**src/rtl/commit_trace_collector_if.sv**
```systemverilog
// Trace record stream between the commit collector and the trace/compare logic.
interface commit_trace_collector_if;
  logic        rec_valid;
  logic        rec_ready;
  logic        rec_type;
  logic [31:0] rec_pc;
  logic [31:0] rec_addr;
  logic [31:0] rec_data;
  logic [3:0]  rec_byteen;

  modport master (
    output rec_valid, rec_type, rec_pc, rec_addr, rec_data, rec_byteen,
    input  rec_ready
  );

  modport slave (
    input  rec_valid, rec_type, rec_pc, rec_addr, rec_data, rec_byteen,
    output rec_ready
  );
endinterface

```
**src/rtl/commit_trace_collector.sv**
```systemverilog
// Captures retired register writes and memory stores, normalises them and
// queues them for the trace consumer; events that find no room are counted.
module commit_trace_collector #(
  parameter int DEPTH = 16,
  parameter int CNT_W = 16
) (
  input  logic                     clk,
  input  logic                     reset,
  input  logic                     w_grf_we,
  input  logic [4:0]               w_grf_addr,
  input  logic [31:0]              w_grf_wdata,
  input  logic [31:0]              w_inst_addr,
  input  logic [31:0]              m_data_addr,
  input  logic [31:0]              m_data_wdata,
  input  logic [3:0]               m_data_byteen,
  input  logic [31:0]              m_inst_addr,
  commit_trace_collector_if.master rec_if,
  output logic                     overflow,
  output logic [CNT_W-1:0]         drop_cnt,
  output logic [$clog2(DEPTH):0]   level
);

  localparam int AW  = $clog2(DEPTH);
  localparam int LW  = AW + 1;
  localparam int CW1 = CNT_W + 1;

  typedef struct packed {
    logic        typ;
    logic [31:0] pc;
    logic [31:0] addr;
    logic [31:0] data;
    logic [3:0]  byteen;
  } rec_t;

  rec_t mem [DEPTH];

  logic [AW-1:0]    wr_ptr_reg, wr_ptr_next;
  logic [AW-1:0]    rd_ptr_reg, rd_ptr_next;
  logic [LW-1:0]    level_reg, level_next;
  logic             overflow_reg, overflow_next;
  logic [CNT_W-1:0] drop_cnt_reg, drop_cnt_next;

  logic             g, m, acc_g, acc_m, pop;
  logic [LW-1:0]    free;
  logic [1:0]       n_acc, n_drop;
  logic [CW1-1:0]   drop_sum;
  logic [31:0]      st_data;
  rec_t             grf_rec, st_rec, head;

  // Disabled store lanes are zeroed so the consumer can compare whole words.
  generate
    for (genvar gi = 0; gi < 4; gi++) begin : g_lane
      assign st_data[gi*8 +: 8] = m_data_byteen[gi] ? m_data_wdata[gi*8 +: 8] : 8'h00;
    end
  endgenerate

  assign g = w_grf_we && (w_grf_addr != 5'd0);
  assign m = (m_data_byteen != 4'd0);

  assign grf_rec = '{typ: 1'b0, pc: w_inst_addr, addr: {27'd0, w_grf_addr},
                     data: w_grf_wdata, byteen: 4'hF};
  assign st_rec  = '{typ: 1'b1, pc: m_inst_addr, addr: {m_data_addr[31:2], 2'b00},
                     data: st_data, byteen: m_data_byteen};

  // Space is judged before the same-cycle pop; the GRF event claims a slot first.
  always_comb begin
    free          = LW'(DEPTH) - level_reg;
    acc_g         = g && (free != '0);
    acc_m         = m && (free > LW'(acc_g));
    n_acc         = {1'b0, acc_g} + {1'b0, acc_m};
    n_drop        = {1'b0, g && !acc_g} + {1'b0, m && !acc_m};
    pop           = (level_reg != '0) && rec_if.rec_ready;
    wr_ptr_next   = wr_ptr_reg + AW'(n_acc);
    rd_ptr_next   = rd_ptr_reg + AW'(pop);
    level_next    = level_reg + LW'(n_acc) - LW'(pop);
    drop_sum      = {1'b0, drop_cnt_reg} + CW1'(n_drop);
    drop_cnt_next = drop_sum[CNT_W] ? {CNT_W{1'b1}} : drop_sum[CNT_W-1:0];
    overflow_next = overflow_reg || (n_drop != 2'd0);
  end

  always_ff @(posedge clk) begin
    if (reset) begin
      wr_ptr_reg   <= '0;
      rd_ptr_reg   <= '0;
      level_reg    <= '0;
      overflow_reg <= 1'b0;
      drop_cnt_reg <= '0;
    end else begin
      wr_ptr_reg   <= wr_ptr_next;
      rd_ptr_reg   <= rd_ptr_next;
      level_reg    <= level_next;
      overflow_reg <= overflow_next;
      drop_cnt_reg <= drop_cnt_next;
    end
  end

  // Storage needs no reset; occupancy alone decides what is valid.
  always_ff @(posedge clk) begin
    if (!reset) begin
      if (acc_g) mem[wr_ptr_reg] <= grf_rec;
      if (acc_m) mem[wr_ptr_reg + AW'(acc_g)] <= st_rec;
    end
  end

  assign head              = mem[rd_ptr_reg];
  assign rec_if.rec_valid  = (level_reg != '0);
  assign rec_if.rec_type   = head.typ;
  assign rec_if.rec_pc     = head.pc;
  assign rec_if.rec_addr   = head.addr;
  assign rec_if.rec_data   = head.data;
  assign rec_if.rec_byteen = head.byteen;

  assign overflow = overflow_reg;
  assign drop_cnt = drop_cnt_reg;
  assign level    = level_reg;

endmodule

```
**src/flat_wrapper.sv**
```systemverilog
// flat-port wrapper written by rule: the top's interface ports become plain ports
module commit_trace_collector_flat 
#(
  parameter int DEPTH = 16,
  parameter int CNT_W = 16
)
  (clk, reset, w_grf_we, w_grf_addr, w_grf_wdata, w_inst_addr, m_data_addr, m_data_wdata, m_data_byteen, m_inst_addr, overflow, drop_cnt, level, rec_if_rec_valid, rec_if_rec_type, rec_if_rec_pc, rec_if_rec_addr, rec_if_rec_data, rec_if_rec_byteen, rec_if_rec_ready);
  commit_trace_collector_if rec_if_i ();
  input  logic clk;
  input  logic reset;
  input  logic w_grf_we;
  input  logic [4:0] w_grf_addr;
  input  logic [31:0] w_grf_wdata;
  input  logic [31:0] w_inst_addr;
  input  logic [31:0] m_data_addr;
  input  logic [31:0] m_data_wdata;
  input  logic [3:0] m_data_byteen;
  input  logic [31:0] m_inst_addr;
  output logic overflow;
  output logic [CNT_W-1:0] drop_cnt;
  output logic [$clog2(DEPTH):0] level;
  output wire logic [$bits(rec_if_i.rec_valid)-1:0] rec_if_rec_valid;
  output wire logic [$bits(rec_if_i.rec_type)-1:0] rec_if_rec_type;
  output wire logic [$bits(rec_if_i.rec_pc)-1:0] rec_if_rec_pc;
  output wire logic [$bits(rec_if_i.rec_addr)-1:0] rec_if_rec_addr;
  output wire logic [$bits(rec_if_i.rec_data)-1:0] rec_if_rec_data;
  output wire logic [$bits(rec_if_i.rec_byteen)-1:0] rec_if_rec_byteen;
  input wire logic [$bits(rec_if_i.rec_ready)-1:0] rec_if_rec_ready;
  assign rec_if_rec_valid = rec_if_i.rec_valid;
  assign rec_if_rec_type = rec_if_i.rec_type;
  assign rec_if_rec_pc = rec_if_i.rec_pc;
  assign rec_if_rec_addr = rec_if_i.rec_addr;
  assign rec_if_rec_data = rec_if_i.rec_data;
  assign rec_if_rec_byteen = rec_if_i.rec_byteen;
  assign rec_if_i.rec_ready = rec_if_rec_ready;
  commit_trace_collector #(.DEPTH(DEPTH), .CNT_W(CNT_W)) u_core (.clk(clk), .reset(reset), .w_grf_we(w_grf_we), .w_grf_addr(w_grf_addr), .w_grf_wdata(w_grf_wdata), .w_inst_addr(w_inst_addr), .m_data_addr(m_data_addr), .m_data_wdata(m_data_wdata), .m_data_byteen(m_data_byteen), .m_inst_addr(m_inst_addr), .rec_if(rec_if_i), .overflow(overflow), .drop_cnt(drop_cnt), .level(level));
endmodule
```
**config.mk**
```make
export PLATFORM = asap7
export DESIGN_NAME = commit_trace_collector_flat
export DESIGN_NICKNAME = d
export VERILOG_FILES = /design/src/rtl/commit_trace_collector_if.sv /design/src/rtl/commit_trace_collector.sv /design/src/flat_wrapper.sv
export SDC_FILE = /design/constraint.sdc
export NUM_CORES = 2
export LEC_CHECK = 0
export BUFFER_PORTS_ARGS = -buffer_cell BUFx2_ASAP7_75t_R
export CAP_MARGIN = 0
export CORE_AREA = 2 2 46.3 46.5
export CORNER = BC
export CTS_BUF_LIST = BUFx4_ASAP7_75t_R BUFx8_ASAP7_75t_R
export CTS_CLUSTER_DIAMETER = 50
export DETAILED_ROUTE_END_ITERATION = 10
export DIE_AREA = 0 0 48.3 48.5
export PLACE_DENSITY = 0.89
export SKIP_CTS_REPAIR_TIMING = 1
export SLEW_MARGIN = 40
export SYNTH_ARGS = -nofsm -noshare
export SYNTH_HDL_FRONTEND = slang
export SYNTH_SLANG_ARGS = --single-unit
```
**constraint.sdc**
```tcl
# times in ps, capacitances in fF
create_clock -name clk -period 470 [get_ports clk]
set_input_delay 23.5 -clock clk [delete_from_list [all_inputs] [get_ports clk]]
set_output_delay 23.5 -clock clk [all_outputs]
set_load 1 [all_outputs]
```
==> results by group <==
Status
  – Status: complete, but fails checks
  – Failing checks: max-slew violations, negative setup slack

CTS
  – CTS tree: done
  – Bufs on Longest Clock Path: 3
  – Root Driver: BUFx8
  – TritonCTS buffer count: 184
  – Clk pin slew, worst setup/hold paths: 13 ps
  – Clk Latency, worst-skew pair: 87 ps
  – CTS Sinks: 1646
  – CTS H-Tree Depth: 4

STA
  – Final min period: 478.2 ps
  – Final Hold Viols: 0
  – Clk_skew: 6.177 ps
  – Slew @ Worst Pin: 362.7 ps
  – Setup ws final: -8.202 ps
  – RSZ-0062 raised after global routing: no
  – Max-slew headroom: -0.1334
  – Period Utilization, post-route: 1.017
  – Maximum operating frequency: 2091 MHz
  – Final Setup Violations: 5
  – Final Slew Violations: 78
  – Worst Hold Slack: 5.689 ps

Route
  – DRT Pass-1 Iters: 6
  – Number of vias per cell: 9.908
  – Drt drc: 0
  – Vias: 106700
  – Routed WL: 37690 um
  – Avg WL per Cell: 3.501 um
  – 1st-iter DRT viols: 4788
  – ANT nets after route: 0

Global route
  – GRT M2 Usage: 0.3822
  – M3 usage: 0.3553
  – All-Layer GR Usage: 0.1771
  – Vias in the first global route: 88920
  – M4 GRT Util: 0.07512
  – Grt ovf: 0
  – Pin count of the biggest net entering global routing: 178
  – Most crowded layer after global routing: M2
  – First-pass GRT wire length: 52250 um

Floorplan
  – Core ar.: 0.001958 sq mm
  – Initial core utilization: 0.6363
  – Die area: 0.002343 sq mm
  – Boundary Pins: 297
  – Die Height: 48.50 um
  – Rows: 164
  – Die W: 48.30 um

Setup path
  – Worst setup path category: flip-flop to primary output
  – WP data required: 447 ps
  – Critical path startpoint category: flip-flop
  – Arrival @ worst endpoint: 455 ps
  – Crit-path max FO: 100
  – Worst Setup End Kind: primary output
  – Crit-path slowest cell: OA211x2
  – CP peak stage delay: 98 ps
  – Critical Path, Cell by Cell: BUFx6f > OA211x2 > OR3x1 > AND3x1 > AO21x1 > BUFx2

Finish
  – Final Cell Area: 0.001326 sq mm
  – Fin util: 0.6770
  – Commonest cells after routing, fill and taps aside: DFFHQNx1, INVx1, BUFx2
  – Layout overhead on the synthesized area: 6.403%
  – Layout cell share with drive strength beyond 1: 0.3750
  – Nets: 10420
  – Most common cell after layout, fill and taps aside: DFFHQNx1
  – # diodes: 0
  – Max FFs per register: 1616

Power and ir drop
  – Final Power: 25.92 mW
  – Max VDD drop: 12.22 mV
  – Leakage: 843.6 nW
  – Power Density: 19550 mW/mm^2

Synthesis
  – Sequential fraction of the synthesis area: 0.3852
  – Syn_nets: 10100
  – Seq cells post-synth: 1646
  – Yosys Warn Count: 1
  – Synth cell types: 39
  – Post-Syn Area: 0.001246 sq mm
  – Cells after Synth: 9926
  – Mean Syn Cell Area: 0.1255 sq um

Placement
  – DP HPWL: 20820 um
  – Placement Cell Area: 0.001218 sq mm
  – I/O Buffers: 294
  – Worst slack, placed: 77.70 ps
  – GP Congestion: 0.6007

Job
  – Max cap viols: 0

Min path
  – Hold WC Path Type: input port to flip-flop
==> routing by layer <==
layer / part of all wire / wire length [um]
M6: 0.0028 / 106
M3: 0.47 / 17740
M5: 0.047 / 1757
M2: 0.25 / 9364
M4: 0.23 / 8692
M7: 0.00066 / 25
==> synthesized netlist by cell type <==
library cell / instances / area, sq um
AND3x2: 5 / 0.5103
AND4x1: 7 / 0.7144
XNOR2x1: 2 / 0.3499
BUFx6f: 19 / 2.770
XOR2x2: 1 / 0.1604
AND4x2: 1 / 0.1166
AO221x1: 628 / 91.56
INVx2: 2 / 0.1166
OA21x2: 478 / 48.78
OR2x2: 11 / 0.9623
OR3x1: 244 / 21.35
AO22x1: 110 / 14.43
AO21x1: 445 / 38.93
AND2x2: 528 / 46.19
XNOR2x2: 17 / 2.726
DFFHQNx1: 1646 / 480.0
AO222x2: 444 / 77.68
OR4x2: 1 / 0.1166
AO211x2: 1 / 0.2333
OR4x1: 51 / 5.205
INVx1: 1604 / 70.16
AND2x4: 4 / 0.5832
BUFx4f: 6 / 0.6998
NOR2x1: 108 / 9.448
OAI21x1: 13 / 1.516
OA31x2: 17 / 3.718
OR5x1: 5 / 0.5832
AND5x1: 5 / 0.5832
FAx1: 4 / 0.8165
NAND3x1: 2 / 0.3208
NAND2x1: 780 / 68.23
AO32x1: 324 / 37.79
AND3x1: 495 / 43.30
AOI21x1: 14 / 1.633
OA211x2: 743 / 86.66
AO31x2: 1 / 0.2333
BUFx2: 1074 / 78.29
BUFx3: 68 / 5.949
AOI22x1: 18 / 2.624
==> logic make-up after synthesis <==
group           after synthesis  synth area share
fa+ha+maj                     4         0.0006553
buf+inv                    2773            0.1268
simple gates               2247            0.1591
xor+xnor                     20          0.002598
compound gates             3236            0.3257
flops                      1646            0.3852
==> stage by stage <==
stage	std cells	setup TNS, ps
5_1_grt	10770	0
4_1_cts	9991	0
2_1_floorplan	9926	0
6_report	10770	-31.46
3_3_place_gp	9688	0
3_5_place_dp	9688	0
==> cell type report <==
class / instances / area (sq um)
multi-input cells: 5507 / 608.9
fillers: 8433 / 632.5
inverters: 1606 / 70.39
clock inverters: 19 / 2.056
flip-flops and latches: 1646 / 480.1
well taps: 411 / 11.98
repair buffers: 1294 / 107.5
clock buffers: 284 / 44.80
==> final timing paths <==
kind	startpoint	end	slack, ps	depth (start not counted)
worst max-delay path	u_core.rd_ptr_reg[1]	rec_if_rec_data[5]	-8	6
worst min-delay path	w_inst_addr[5]	u_core.mem[12][73]	6	5
worst max register to register	u_core.wr_ptr_reg[1]	u_core.mem[14][18]	54	9
worst min register to register	u_core.mem[0][100]	u_core.mem[0][100]	36	1
==> report_power, final <==
part	leakage, nW	total, mW	internal (mW)	switching, mW
Sequential	263	9.83	8.83	1.00
Combinational	541	11.7	5.98	5.72
Clock	39.4	4.38	2.43	1.95
Total	844	25.9	17.2	8.68
==> worst max-delay path, delay by kind of cell, from the launching register on <==
| family | cells | cell delay, ps |
|---|---|---|
| compound gates | 2 | 116 |
| buf+inv | 2 | 43 |
| flops | 1 | 59 |
| simple gates | 2 | 35 |
Power figures use the tool's default switching activity.
